### src/rtl/pipelined_cla_addsub_pkg.sv
// -----------------------------------------------------------------------------
// cla_pkg
// Shared definitions for the pipelined carry-lookahead adder/subtractor.
//   - default WIDTH / STAGES / GROUP constants
//   - cla_stage_t: per-stage pipeline payload at the default width
//     {valid, sub, sat, carry, ovf, partial sum, skewed operand bits}
//   - group_pg(): group propagate/generate over the first n bits of a group
// No ports (package).
// -----------------------------------------------------------------------------
package cla_pkg;

    localparam int DEF_WIDTH  = 32;
    localparam int DEF_STAGES = 4;
    localparam int DEF_GROUP  = 4;
    // Widest lookahead group group_pg() can evaluate.
    localparam int MAX_GROUP  = 32;

    // The top declares this same layout at its own WIDTH.
    typedef struct packed {
        logic                 valid;
        logic                 sub;
        logic                 sat;
        logic                 carry;
        logic                 ovf;
        logic [DEF_WIDTH-1:0] psum;
        logic [DEF_WIDTH-1:0] a;
        logic [DEF_WIDTH-1:0] b;
    } cla_stage_t;

    // Returns {P, G} for bits [n-1:0]; bits at or above n are ignored so that
    // a trailing partial group is handled correctly.
    function automatic logic [1:0] group_pg(input logic [MAX_GROUP-1:0] p,
                                            input logic [MAX_GROUP-1:0] g,
                                            input int                   n);
        logic pp;
        logic gg;
        pp = 1'b1;
        gg = 1'b0;
        for (int i = 0; i < MAX_GROUP; i++) begin
            if (i < n) begin
                gg = g[i] | (p[i] & gg);
                pp = pp & p[i];
            end
        end
        return {pp, gg};
    endfunction

endpackage

### src/rtl/pipelined_cla_addsub_slice.sv
// -----------------------------------------------------------------------------
// cla_slice
// Combinational W-bit carry-lookahead slice built from GROUP-bit lookahead
// groups (a final partial group is allowed).
// Ports:
//   a, b   in  [W-1:0]  operand bits for this slice (b already inverted for sub)
//   cin    in           carry into bit 0 of the slice
//   sum    out [W-1:0]  slice sum
//   cout   out          carry out of the slice MSB
//   cmsb   out          carry into the slice MSB (signed-overflow detection)
// -----------------------------------------------------------------------------
module cla_slice
    import cla_pkg::*;
#(
    parameter int W     = 8,
    parameter int GROUP = DEF_GROUP
) (
    input  logic [W-1:0] a,
    input  logic [W-1:0] b,
    input  logic         cin,
    output logic [W-1:0] sum,
    output logic         cout,
    output logic         cmsb
);

    localparam int NG = (W + GROUP - 1) / GROUP;

    logic [W-1:0]         p;
    logic [W-1:0]         g;
    logic [W:0]           c;
    logic [NG:0]          gc;
    logic [MAX_GROUP-1:0] pv;
    logic [MAX_GROUP-1:0] gv;
    logic [1:0]           pg;
    int                   n;

    always_comb begin
        p  = a ^ b;
        g  = a & b;
        gc = '0;
        pv = '0;
        gv = '0;
        pg = '0;
        n  = 0;
        c  = '0;

        // Group-level carries: each group's carry-in comes from the group
        // lookahead of the previous group, not from bit ripple.
        gc[0] = cin;
        for (int j = 0; j < NG; j++) begin
            pv = '0;
            gv = '0;
            for (int i = 0; i < GROUP; i++) begin
                if (j * GROUP + i < W) begin
                    pv[i] = p[j * GROUP + i];
                    gv[i] = g[j * GROUP + i];
                end
            end
            n         = (W - j * GROUP < GROUP) ? (W - j * GROUP) : GROUP;
            pg        = group_pg(pv, gv, n);
            gc[j + 1] = pg[0] | (pg[1] & gc[j]);
        end

        // Bit carries inside a group; group boundaries take the lookahead carry.
        c[0] = gc[0];
        for (int i = 0; i < W; i++) begin
            if (((i + 1) % GROUP == 0) || (i == W - 1))
                c[i + 1] = gc[(i + GROUP) / GROUP];
            else
                c[i + 1] = g[i] | (p[i] & c[i]);
        end

        sum  = p ^ c[W-1:0];
        cout = c[W];
        cmsb = c[W-1];
    end

endmodule

### src/rtl/pipelined_cla_addsub.sv
// -----------------------------------------------------------------------------
// pipelined_cla_addsub
// Pipelined carry-lookahead adder/subtractor. The WIDTH-bit operation is split
// into STAGES slices of WIDTH/STAGES bits; slice k is computed in pipeline
// stage k from the registered carry of stage k-1. Operands and completed sum
// slices travel with the beat, so sum/cout/ovf leave aligned after exactly
// STAGES cycles. Global-stall flow control: every stage shifts when the output
// is empty or being taken.
// Optional feature macro: PIPELINED_CLA_SAT_EN (adds the sat input; saturates
// sum to signed max/min on overflow).
// Ports:
//   clk, rst         clock, synchronous active-high reset
//   in_valid/in_ready  input handshake (in_ready is combinational)
//   a, b [WIDTH]     operands
//   cin              carry-in, add mode only
//   sub              1: a - b (a + ~b + 1)
//   sat              (PIPELINED_CLA_SAT_EN only) saturate on signed overflow
//   out_valid/out_ready output handshake
//   sum [WIDTH]      result
//   cout             carry out of the MSB (sub: 1 = no borrow)
//   ovf              signed overflow
// -----------------------------------------------------------------------------
module pipelined_cla_addsub
    import cla_pkg::*;
#(
    parameter int WIDTH  = DEF_WIDTH,
    parameter int STAGES = DEF_STAGES,
    parameter int GROUP  = DEF_GROUP
) (
    input  logic             clk,
    input  logic             rst,
    input  logic             in_valid,
    output logic             in_ready,
    input  logic [WIDTH-1:0] a,
    input  logic [WIDTH-1:0] b,
    input  logic             cin,
    input  logic             sub,
`ifdef PIPELINED_CLA_SAT_EN
    input  logic             sat,
`endif
    output logic             out_valid,
    input  logic             out_ready,
    output logic [WIDTH-1:0] sum,
    output logic             cout,
    output logic             ovf
);

    localparam int BLOCK = WIDTH / STAGES;

    if (WIDTH % STAGES != 0) begin : g_chk_div
        $error("pipelined_cla_addsub: WIDTH must be divisible by STAGES");
    end
    if (GROUP < 1 || GROUP > MAX_GROUP) begin : g_chk_group
        $error("pipelined_cla_addsub: GROUP out of range");
    end

    typedef struct packed {
        logic             valid;
        logic             sub;
        logic             sat;
        logic             carry;
        logic             ovf;
        logic [WIDTH-1:0] psum;
        logic [WIDTH-1:0] a;
        logic [WIDTH-1:0] b;
    } stage_t;

    stage_t [STAGES-1:0] r;
    stage_t [STAGES-1:0] nxt;
    stage_t              head;
    logic                advance;
    logic                sat_in;
    logic                unused_bits;

`ifdef PIPELINED_CLA_SAT_EN
    assign sat_in = sat;
`else
    assign sat_in = 1'b0;
`endif

    // Beat as captured: B is inverted here and the carry-in forced to 1 for
    // subtraction, so the slices only ever add.
    always_comb begin
        head       = '0;
        head.valid = in_valid;
        head.sub   = sub;
        head.sat   = sat_in;
        head.carry = sub | cin;
        head.a     = a;
        head.b     = sub ? ~b : b;
    end

    for (genvar k = 0; k < STAGES; k++) begin : g_stage
        stage_t           src;
        logic [BLOCK-1:0] s_sum;
        logic             s_cout;
        logic             s_cmsb;

        if (k == 0) begin : g_src_in
            assign src = head;
        end else begin : g_src_reg
            assign src = r[k-1];
        end

        cla_slice #(
            .W     (BLOCK),
            .GROUP (GROUP)
        ) u_slice (
            .a    (src.a[k*BLOCK +: BLOCK]),
            .b    (src.b[k*BLOCK +: BLOCK]),
            .cin  (src.carry),
            .sum  (s_sum),
            .cout (s_cout),
            .cmsb (s_cmsb)
        );

        if (k == STAGES - 1) begin : g_last
            stage_t n;
            always_comb begin
                n                      = src;
                n.psum[k*BLOCK +: BLOCK] = s_sum;
                n.carry                = s_cout;
                // Carry into the MSB differing from carry out of it is exactly
                // "same operand signs, different result sign".
                n.ovf                  = s_cmsb ^ s_cout;
                if (n.sat && n.ovf)
                    n.psum = n.a[WIDTH-1] ? {1'b1, {(WIDTH-1){1'b0}}}
                                          : {1'b0, {(WIDTH-1){1'b1}}};
            end
            assign nxt[k] = n;
        end else begin : g_mid
            stage_t n;
            logic   unused_cmsb;
            always_comb begin
                n                      = src;
                n.psum[k*BLOCK +: BLOCK] = s_sum;
                n.carry                = s_cout;
                n.ovf                  = 1'b0;
            end
            assign nxt[k]      = n;
            assign unused_cmsb = s_cmsb;
        end
    end

    assign advance  = !r[STAGES-1].valid || out_ready;
    assign in_ready = advance;

    always_ff @(posedge clk) begin
        if (rst)
            r <= '0;
        else if (advance)
            r <= nxt;
    end

    assign out_valid = r[STAGES-1].valid;
    assign sum       = r[STAGES-1].psum;
    assign cout      = r[STAGES-1].carry;
    assign ovf       = r[STAGES-1].ovf;

    // Low operand bits and the sub flag are not needed after their slice.
    always_comb begin
        unused_bits = 1'b0;
        for (int k = 0; k < STAGES; k++)
            unused_bits = unused_bits ^ (^r[k]);
    end

endmodule

### config.mk
export PLATFORM = asap7
export DESIGN_NAME = pipelined_cla_addsub
export DESIGN_NICKNAME = d
export VERILOG_FILES = /design/src/rtl/pipelined_cla_addsub_pkg.sv /design/src/rtl/pipelined_cla_addsub_slice.sv /design/src/rtl/pipelined_cla_addsub.sv
export SDC_FILE = /design/constraint.sdc
export NUM_CORES = 1
export LEC_CHECK = 0
export ABC_AREA = 1
export BUFFER_PORTS_ARGS = -buffer_cell BUFx4_ASAP7_75t_R
export CAP_MARGIN = 20
export CORE_MARGIN = 1
export CORE_UTILIZATION = 46
export CORNER = TC
export CTS_BUF_LIST = BUFx4_ASAP7_75t_R BUFx8_ASAP7_75t_R
export CTS_CLUSTER_SIZE = 20
export DETAILED_ROUTE_END_ITERATION = 12
export PLACE_DENSITY_LB_ADDON = 0.12
export SYNTH_ARGS = -nofsm -noshare
export SYNTH_HDL_FRONTEND = slang
export SYNTH_HIERARCHICAL = 1
export SYNTH_MINIMUM_KEEP_SIZE = 0
export SYNTH_SLANG_ARGS = --single-unit
export TNS_END_PERCENT = 5
### constraint.sdc
# times in ps, capacitances in fF
create_clock -name clk -period 520 [get_ports clk]
set_input_delay 52 -clock clk [delete_from_list [all_inputs] [get_ports clk]]
set_output_delay 52 -clock clk [all_outputs]
set_load 5 [all_outputs]
==> impl_metrics.csv, run 1 <==
group,metric,value,unit
run_status,outcome,"completed",
route,wl_m3,1060,um
floorplanning,core,329,sq um
logic_synthesis,netlist_instances,1253,
clocking,postCtsSetupBuffers,0,
logic_synthesis,yosysWarnings,36,
critical_path,slowest_stage,"DFFHQNx1",
floorplanning,row_count,67,
timing,relSlewSlack,17.1,%
critical_path,critPathKind,"reg -> reg",
global_route,grt_pass1_wl,4050,um
route,wire_per_inst,1.60,um
place,place.gp.congestion,0.528,
timing,fmax,2570,MHz
place,dp_hpwl,1590,um
cells_and_area,multi_input_area,80.9,sq um
timing,slew_violations,0,
floorplanning,start_util,46.5,%
route,drt-m2-wl,1130,um
power,power.leakage,142,nW
power,power,971,uW
critical_path,cp.required,585,ps
clocking,root_buffer,"BUFx4",
cells_and_area,syn2layout_area_growth,9.78,%
flow_run,max_cap_viol_count,0,
global_route,grt_pass1_vias,8803,
clocking,clkSinkCount,185,
logic_synthesis,syn_avg_cell_area,0.122,sq um
route,drc,0,
global_route,grtUsageTotal,7.40,%
route,wl_m4,127,um
cells_and_area,antenna_cells,0,
clocking,cts_hold_buffers,25,
timing,fin_skew,6.14,ps
power,cellPowerDensity,5770,nW/um^2
timing,hold_viol_final,0,
power,ir_drop,2460,uV
critical_path,cp_cell_sequence,"INVx1, XOR2x2, NAND3x1, NOR2x1, OR2x2, FAx1, INVx1, FAx1, INVx1, FAx1, INVx1, XOR2x2, OAI21x1, NOR2x1",
logic_synthesis,ys_ff_latch,185,
route,drtPass1Iterations,5,
global_route,grt_max_degree,91,
cells_and_area,seq_area,53.9,sq um
timing,min_period_over_period,74.9,%
route,drt_iter0_drc,190,
floorplanning,die_h,20.3,um
cells_and_area,drive_above_1_share,22.0,%
critical_path,start_kind,"register",
clocking,cts.clk_slew.worst_paths,23,ps
clocking,clock_latency,83,ps
critical_path,end_kind,"register",
global_route,grt-ovfl-total,0,
critical_path,crit_fanout,5,
route,avgViaCountPerCell,6.15,
clocking,cts_tree,"done",
clocking,cts_resized,0,
floorplanning,fp.dieW,20.3,um
route,drt_wl_total,2380,um
logic_synthesis,ys_seq_area_share,35.2,%
cells_and_area,nNetsFinal,1436,
timing,tightest_slew,265,ps
timing,rsz0062_at_grt,"false",
timing,post-route-min-period,390,ps
critical_path,cp_common_cell,"INVx1",
worst_hold_path,worstHoldPathType,"in -> reg",
timing,setup_viol,0,
critical_path,cp.arrival,455,ps
clocking,htreeDepth,4,
route,vias,9161,
clocking,clk_path_buf_depth,2,
cells_and_area,fillerInstances,1773,
route,ant_nets,0,
critical_path,cp_slowest_stage_delay,50,ps
logic_synthesis,synth_area,153,sq um
floorplanning,die_area,410,sq um
timing,fin_tns_setup,0,ps
clocking,cts_buffers,17,
floorplanning,pin_count,106,
place,io_buffer_count,105,
logic_synthesis,synth_cell_types,26,
logic_synthesis,synthesis.nets,1347,
-- cell usage after synthesis --
master    count  area share, %
OA22x2        4           0.38
OA21x2        5           0.33
NAND3x1       4           0.42
BUFx3        13           0.74
BUFx12f      11            1.9
BUFx4f        3           0.23
INVx1       220            6.3
BUFx2        40            1.9
NAND2x1     181             10
AOI21x1     128            9.7
INVx2         3           0.11
XOR2x2       33            3.5
DFFHQNx1    185             35
OR2x2         5           0.29
XOR2x1        3           0.34
INVx4         1          0.057
OAI21x1      94            7.2
AO22x1        3           0.26
NOR2x2        5           0.48
AND2x2       60            3.4
AOI22x1       8           0.76
BUFx6f        8           0.76
AO21x1      103            5.9
NAND2x2       4           0.38
NOR2x1      105            6.0
FAx1         24            3.2
-- cell families after synthesis --
group,Yosys count,share of synthesized area (%)
adder cells (fa/ha/maj),24,3.20
XOR/XNOR,36,3.80
flip-flops,185,35.2
AO/OA/AOI/OAI,345,24.5
AND/OR/NAND/NOR,364,21.3
buffers and inverters,299,12.0
-- layout make-up --
cell class              instances  share of cell area, %
repair buffers                145                   8.36
multi-input cells             769                   48.1
flip-flops and latches        185                   32.1
inverters                     224                   5.89
well taps                     134                   2.32
clock buffers                  19                   1.93
clock inverters                13                   1.30
-- metal layers --
| layer | up-vias | global-route usage, % | part of all wire, % |
|---|---|---|---|
| M4 | 61 | 2.30 | 5.3 |
| M3 | 240 | 13.6 | 45 |
| M2 | 4900 | 18.6 | 48 |
| M6 | 0 | 0 | 0 |
| M1 | 3960 | - | - |
| M5 | 0 | 1.69 | 2.4 |
| M7 | - | 0 | 0 |
-- cell usage in the layout (no fill, tap or decap) --
cell	synthesis	routed
OA22x2	4	4
BUFx3	13	5
NAND2x1	181	181
DFFHQNx1	185	185
AND2x2	60	60
INVx3	0	2
BUFx6f	8	5
NOR2x1	105	105
NOR2x2	5	5
AOI22x1	8	8
CKINVDCx5p33	0	2
BUFx2	40	30
BUFx4	0	106
INVx4	1	1
AO22x1	3	3
FAx1	24	24
XOR2x2	33	33
NAND3x1	4	4
INVx1	220	219
BUFx8	0	18
OR2x2	5	5
CKINVDCx6p67	0	2
AOI21x1	128	128
OA21x2	5	5
INVx5	0	3
INVx6	0	3
INVx2	3	5
XOR2x1	3	3
AO21x1	103	103
OAI21x1	94	94
NAND2x2	4	4
-- worst paths after layout --
kind / endpoint / from / cells after the start / slack [ps]
hold reg to reg: g_stage[2].g_mid.n[70]$_SDFFE_PP0P_ / g_stage[1].g_mid.n[70]$_SDFFE_PP0P_ / 2 / 59
setup / recovery: sum[31]$_SDFFE_PP0P_ / g_stage[3].g_last.n[57]$_SDFFE_PP0P_ / 14 / 130
setup reg to reg: sum[31]$_SDFFE_PP0P_ / g_stage[3].g_last.n[57]$_SDFFE_PP0P_ / 14 / 130
hold / removal: g_stage[1].g_mid.n[17]$_SDFFE_PP0P_ / b[17] / 4 / 5
-- registers in the layout, summed over array words and instances (netlist names) --
name / cells
cout: 1
g_stage.g_last.n: 17
g_stage.g_mid.n: 106
g_stage.src: 27
out_valid: 1
ovf: 1
sum: 32
-- through the flow --
stage               hold slack (ps)  instances  area [sq um]  worst slack (ps)  utilization (%)
floorplan                      58.5       1253           153              85.4                -
global placement               64.5       1427           161              97.2             48.8
detailed placement             65.1       1427           161              94.9             48.8
CTS                            2.14       1484           168               130             51.0
global route                  0.376       1489           168               112             51.1
finish                         5.07       1489           168               130             51.1
-- power breakdown --
part	total, mW	internal [mW]	switching, mW
sequential	0.469	0.456	0.0132
combinational	0.197	0.0868	0.110
clock	0.304	0.135	0.169
-- worst max-delay path, delay by kind of cell (launching register included) --
kind	cells	cell delay, ps
xor+xnor	2	76
flops	1	50
compound gates	1	10
fa+ha+maj	3	66
simple gates	4	77
buf+inv	4	92
Power figures use the tool's default switching activity.
==> run 2, diff against run 1 <==
clock period = 340 ps   (was 520 ps; I/O delays follow)
==> run 2 against run 1 <==
The run now ends with negative setup slack unresolved. Register-to-register slack got worse by 150 ps. Via count is 5.1% higher. Critical endpoint unchanged. Power grew 55%. Clock-buffer cell count is 2 lower. Sequential power is 53% higher. Clock skew increased by 0.77 ps. Final area up 6.3%. Hold slack got worse by 2.8 ps. Fmax is 7.2% higher.
==> impl_metrics.csv, run 2 (synthesis results as in run 1) <==
group,metric,value,unit
critical_path,slowest_stage,"DFFHQNx1",
power,ir_drop,3380,uV
timing,fin_tns_setup,-88.6,ps
route,ant_nets,0,
critical_path,cp.arrival,430,ps
route,drt_wl_total,2430,um
route,drt-m2-wl,1150,um
route,drtPass1Iterations,2,
timing,fmax,2750,MHz
critical_path,crit_fanout,4,
clocking,cts.clk_slew.worst_paths,24,ps
floorplanning,row_count,67,
power,power_frac_comb,21.9,%
clocking,root_buffer,"BUFx4",
global_route,grtUsageTotal,7.53,%
cells_and_area,drive_above_1_share,29.1,%
place,place.gp.congestion,0.534,
cells_and_area,largest_register_ffs,106,
timing,setup_viol,8,
route,avgViaCountPerCell,5.98,
critical_path,cp.required,406,ps
timing,relSlewSlack,4.31,%
power,p_clk_share,30.5,%
clocking,htreeDepth,4,
critical_path,end_kind,"register",
place,place_inst,1489,
place,dp_slack,-56.3,ps
global_route,grt_max_degree,100,
clocking,clkSinkCount,185,
critical_path,reg2reg_from,"g_stage[3].g_last.n[58]$_SDFFE_PP0P_",
route,vias,9629,
clocking,clk_path_buf_depth,2,
power,power_frac_seq,47.6,%
critical_path,critPathKind,"reg -> reg",
power,power.leakage,156,nW
power,p_sw,461,uW
cells_and_area,nNetsFinal,1557,
global_route,grt_pass1_wl,4150,um
timing,layout_setup_ws,-23.5,ps
critical_path,cp_slowest_stage_delay,55,ps
worst_hold_path,worstHoldPathType,"in -> reg",
cells_and_area,layout_commonest_cell,"INVx1",
floorplanning,fp.dieW,20.3,um
timing,rsz0062_at_grt,"true",
clocking,cts_tree,"done",
clocking,clock_latency,83,ps
cells_and_area,fillerInstances,1833,
power,p_int,1.05,mW
floorplanning,die_h,20.3,um
route,drt_iter0_drc,128,
critical_path,reg2reg_slack,-23,ps
power,switching_share,30.6,%
run_status,violations,"negative setup slack",
timing,min_period_over_period,107,%
place,io_buffer_count,105,
cells_and_area,stdcell_count,1610,
power,cellPowerDensity,8430,nW/um^2
clocking,cts_buffers,17,
cells_and_area,post-route-util,54.3,%
cells_and_area,seq_area,53.9,sq um
critical_path,start_kind,"register",
floorplanning,pin_count,106,
critical_path,worst-path-buf-inv,4,
route,wl_m4,108,um
timing,fin_skew,6.91,ps
global_route,grt-ovfl-total,0,
critical_path,cp_top_family,"buffers and inverters",
worst_hold_path,min_to,"g_stage[1].g_mid.n[31]$_SDFFE_PP0P_",
run_status,outcome,"finished, violations left",
worst_hold_path,hold_start,"b[31]",
timing,post-route-min-period,363,ps
worst_hold_path,hold_depth,5,
floorplanning,core,329,sq um
route,wl_m3,1120,um
timing,slew_violations,0,
timing,tightest_slew,306,ps
floorplanning,start_util,46.5,%
flow_run,max_cap_viol_count,0,
critical_path,cp_cell_sequence,"INVx2, XOR2x2, NAND3x1, NOR2x1, OR2x2, FAx1, INVx1, FAx1, INVx1, FAx1, INVx1, XOR2x2, OAI21x1, NOR2x1",
cells_and_area,layout_common_cells,"INVx1 (208), DFFHQNx1 (185), NAND2x1 (181)",
place,dp_hpwl,1660,um
route,drc,0,
cells_and_area,antenna_cells,0,
cells_and_area,multi_input_area,80.9,sq um
cells_and_area,syn2layout_area_growth,16.7,%
floorplanning,die_area,410,sq um
timing,hold_viol_final,0,
route,wire_per_inst,1.51,um
global_route,grt_pass1_vias,9256,
critical_path,reg2reg_depth,14,
power,power,1.51,mW
critical_path,reg2reg_to,"sum[31]$_SDFFE_PP0P_",
-- run 2: cell types whose count changed in the layout (fill, tap and decap cells not counted), sizes merged --
cell | previous run | this run
BUF | 164 | 283
CKINVDC | 4 | 6
-- run 2: what timing repair did --
action                                  CTS  global route
resized for setup                        11             0
setup buffers                             2             0
hold buffers                             79             8
endpoints found under the setup margin    8             8
endpoints found under the hold margin    49             8
cloned                                    0             0
pin swaps                                 4             0
-- run 2: through the flow --
stage | instance area (sq um) | hold WS, ps
floorplan | 154 | 40.5
global placement | 166 | 64.8
detailed placement | 166 | 64.9
CTS | 178 | 0.103
global route | 179 | 0.157
finish | 179 | 2.24
-- run 2: power by group through the flow --
| stage | Combinational, mW | Clock, mW | Sequential, mW |
|---|---|---|---|
| 6_report | 0.330 | 0.459 | 0.718 |
| 5_1_grt | 0.348 | 0.486 | 0.720 |
| 4_1_cts | 0.331 | 0.469 | 0.718 |
| 3_5_place_dp | 0.315 | 0 | 0.743 |
| 3_3_place_gp | 0.314 | 0 | 0.743 |
| 2_1_floorplan | 0.253 | 0 | 0.740 |
-- run 2: routing by layer --
| layer | global-route usage (%) | share of wire, % | vias up |
|---|---|---|---|
| M2 | 18.5 | 47 | 5148 |
| M4 | 2.06 | 4.4 | 58 |
| M7 | 0 | 0 | - |
| M6 | 0 | 0 | 0 |
| M3 | 14.4 | 46 | 221 |
| M1 | - | - | 4202 |
| M5 | 1.79 | 2.3 | 0 |
-- run 2: how the worst max path moves through the flow --
stage                                         startpoint                                   to  slack (ps)  cells after the start
global placement                                     sub  g_stage[1].g_mid.n[71]$_SDFFE_PP0P_         -53                     15
global route        g_stage[3].g_last.n[59]$_SDFFE_PP0P_                 sum[31]$_SDFFE_PP0P_         -36                     14
CTS                 g_stage[3].g_last.n[58]$_SDFFE_PP0P_                 sum[31]$_SDFFE_PP0P_         -23                     14
detailed placement                                   sub  g_stage[1].g_mid.n[71]$_SDFFE_PP0P_         -56                     15
finish              g_stage[3].g_last.n[58]$_SDFFE_PP0P_                 sum[31]$_SDFFE_PP0P_         -23                     14
floorplan                                            sub  g_stage[1].g_mid.n[71]$_SDFFE_PP0P_         -55                     16
-- run 2: area by class of cell --
class / instances / share of cell area (%)
clock inverter: 15 / 1.59
multi-input combinational: 769 / 45.3
clock buffer: 17 / 1.62
timing repair buffer: 266 / 13.5
tap: 134 / 2.18
inverter: 224 / 5.63
sequential: 185 / 30.2
-- run 2: worst min-delay path, cell delays in order --
cell	delay (ps)
BUFx2	13
BUFx4	22
NAND2x1	9
AOI21x1	12
NOR2x1	11
==> run 3, diff against run 2 <==
GPL_TIMING_DRIVEN = 1   (was not set)
PLACE_DENSITY = 0.73   (was not set)
PLACE_DENSITY_LB_ADDON = not set   (was 0.12)
==> run 3 against run 2 <==
Fmax is 0.12% higher. Sequential power hardly changed. Critical path type unchanged. Flip-flop and latch count stayed put. Largest cell class unchanged. First-iteration DRC count rose by 92%. Register-to-register slack about the same. Power fell by 0.49%. Largest power group unchanged. Clock skew fell by 0.30 ps. Sequential share of layout area is 0.069 points higher. Worst setup slack improved by 0.45 ps. Critical path depth unchanged. The run still ends with negative setup slack unresolved.
==> impl_metrics.csv, run 3 (synthesis results as in run 1) <==
group,metric,value,unit
run_status,outcome,"finished, violations left",
run_status,violations,"negative setup slack",
timing,min_period_over_period,107,%
power,ir_drop,3340,uV
global_route,grt_max_degree,106,
timing,post-route-min-period,363,ps
cells_and_area,antenna_cells,0,
timing,hold_ws,4.36,ps
route,drt_wl_total,2420,um
cells_and_area,drive_above_1_share,29.5,%
timing,fin_skew,6.61,ps
clocking,htreeDepth,4,
flow_run,max_cap_viol_count,0,
route,ant_nets,0,
timing,tightest_slew,248,ps
route,drtPass1Iterations,4,
floorplanning,core,329,sq um
clocking,cts_buffers,17,
timing,rsz0062_at_grt,"true",
critical_path,end_kind,"register",
global_route,grtUsageTotal,7.48,%
clocking,cts_tree,"done",
place,dp_hpwl,1660,um
route,vias,9692,
worst_hold_path,worstHoldPathType,"in -> reg",
cells_and_area,stdcell_count,1614,
route,wire_per_inst,1.50,um
global_route,grt-ovfl-total,0,
route,drc,0,
timing,fin_tns_setup,-96.6,ps
place,place_inst,1487,
power,power.leakage,156,nW
floorplanning,start_util,46.5,%
place,place.gp.congestion,0.549,
floorplanning,row_count,67,
place,io_buffer_count,105,
route,drt_iter0_drc,246,
clocking,clock_latency,82,ps
floorplanning,fp.dieW,20.3,um
cells_and_area,syn2layout_area_growth,16.5,%
floorplanning,pin_count,106,
route,avgViaCountPerCell,6.00,
critical_path,crit_fanout,4,
cells_and_area,layout_common_cells,"INVx1 (206), DFFHQNx1 (185), NAND2x1 (181)",
critical_path,critPathKind,"reg -> reg",
cells_and_area,layout_commonest_cell,"INVx1",
place,dp_slack,-58.3,ps
clocking,clk_path_buf_depth,2,
clocking,root_buffer,"BUFx4",
global_route,grt_pass1_wl,4120,um
timing,layout_setup_ws,-23.0,ps
timing,relSlewSlack,22.5,%
floorplanning,die_area,410,sq um
timing,hold_viol_final,0,
critical_path,cp.arrival,430,ps
critical_path,cp.required,407,ps
floorplanning,die_h,20.3,um
timing,setup_viol,6,
cells_and_area,nNetsFinal,1561,
cells_and_area,largest_register_ffs,106,
power,cellPowerDensity,8410,nW/um^2
clocking,cts.clk_slew.worst_paths,20,ps
clocking,clkSinkCount,185,
global_route,grt_pass1_vias,9250,
timing,slew_violations,0,
timing,fmax,2750,MHz
critical_path,start_kind,"register",
-- run 3: cell types whose count changed in the layout (fill, tap and decap cells not counted), sizes merged --
cell / change
BUF: +5
CKINVDC: -3
INV: +2
-- run 3: where the power goes --
part           internal [mW]  switching, mW  total [mW]
clock network          0.194          0.255       0.449
registers              0.698         0.0208       0.719
logic                  0.156          0.176       0.332
-- run 3: routing by layer --
metal | global-route usage, % | up-vias | wire length (um)
M4 | 2.06 | 66 | 136
M7 | 0 | - | 0
M1 | - | 4210 | -
M6 | 0 | 0 | 0
M5 | 2.07 | 0 | 71
M2 | 18.2 | 5145 | 1080
M3 | 14.2 | 271 | 1130
-- run 3: worst max-delay path, stage by stage, from the launching register on --
cell,delay [ps]
DFFHQNx1,50
INVx1,23
XOR2x2,32
NAND3x1,18
NOR2x1,15
OR2x2,27
FAx1,20
INVx1,19
FAx1,25
INVx1,20
FAx1,24
INVx1,15
XOR2x2,35
OAI21x1,10
NOR2x1,16
-- run 3: worst paths after layout --
| kind | startpoint | endpoint | slack, ps | cells past startpoint |
|---|---|---|---|---|
| setup / recovery | g_stage[1].g_mid.n[10]$_SDFFE_PP0P_ | g_stage[2].g_mid.n[79]$_SDFFE_PP0P_ | -23 | 14 |
| setup reg to reg | g_stage[1].g_mid.n[10]$_SDFFE_PP0P_ | g_stage[2].g_mid.n[79]$_SDFFE_PP0P_ | -23 | 14 |
| hold / removal | b[23] | g_stage[1].g_mid.n[23]$_SDFFE_PP0P_ | 4 | 5 |
| hold reg to reg | g_stage[3].src[68]$_SDFFE_PP0P_ | sum[4]$_SDFFE_PP0P_ | 61 | 2 |
-- run 3: layout make-up --
cell class              instances  area, sq um
well taps                     134         3.91
flip-flops and latches        185         53.9
fillers                      1718          151
clock buffers                  18         3.00
inverters                     224         10.1
clock inverters                14         2.06
repair buffers                270         24.5
multi-input cells             769         80.9
-- run 3: repair_timing --
item                       4_1_cts  5_1_grt
hold endpoints to repair        56       15
setup buffers                    0        1
hold buffers                    79       15
pin swaps                        6       13
gates resized for setup         12        1
setup endpoints to repair        7        7
-- run 3: per-stage QoR --
stage | util, % | area, sq um | power (mW)
5_1_grt | 54.2 | 178 | 1.55
3_5_place_dp | 50.5 | 166 | 1.06
6_report | 54.2 | 178 | 1.50
3_3_place_gp | 50.5 | 166 | 1.06
2_1_floorplan | - | 154 | 0.993
4_1_cts | 53.8 | 177 | 1.51
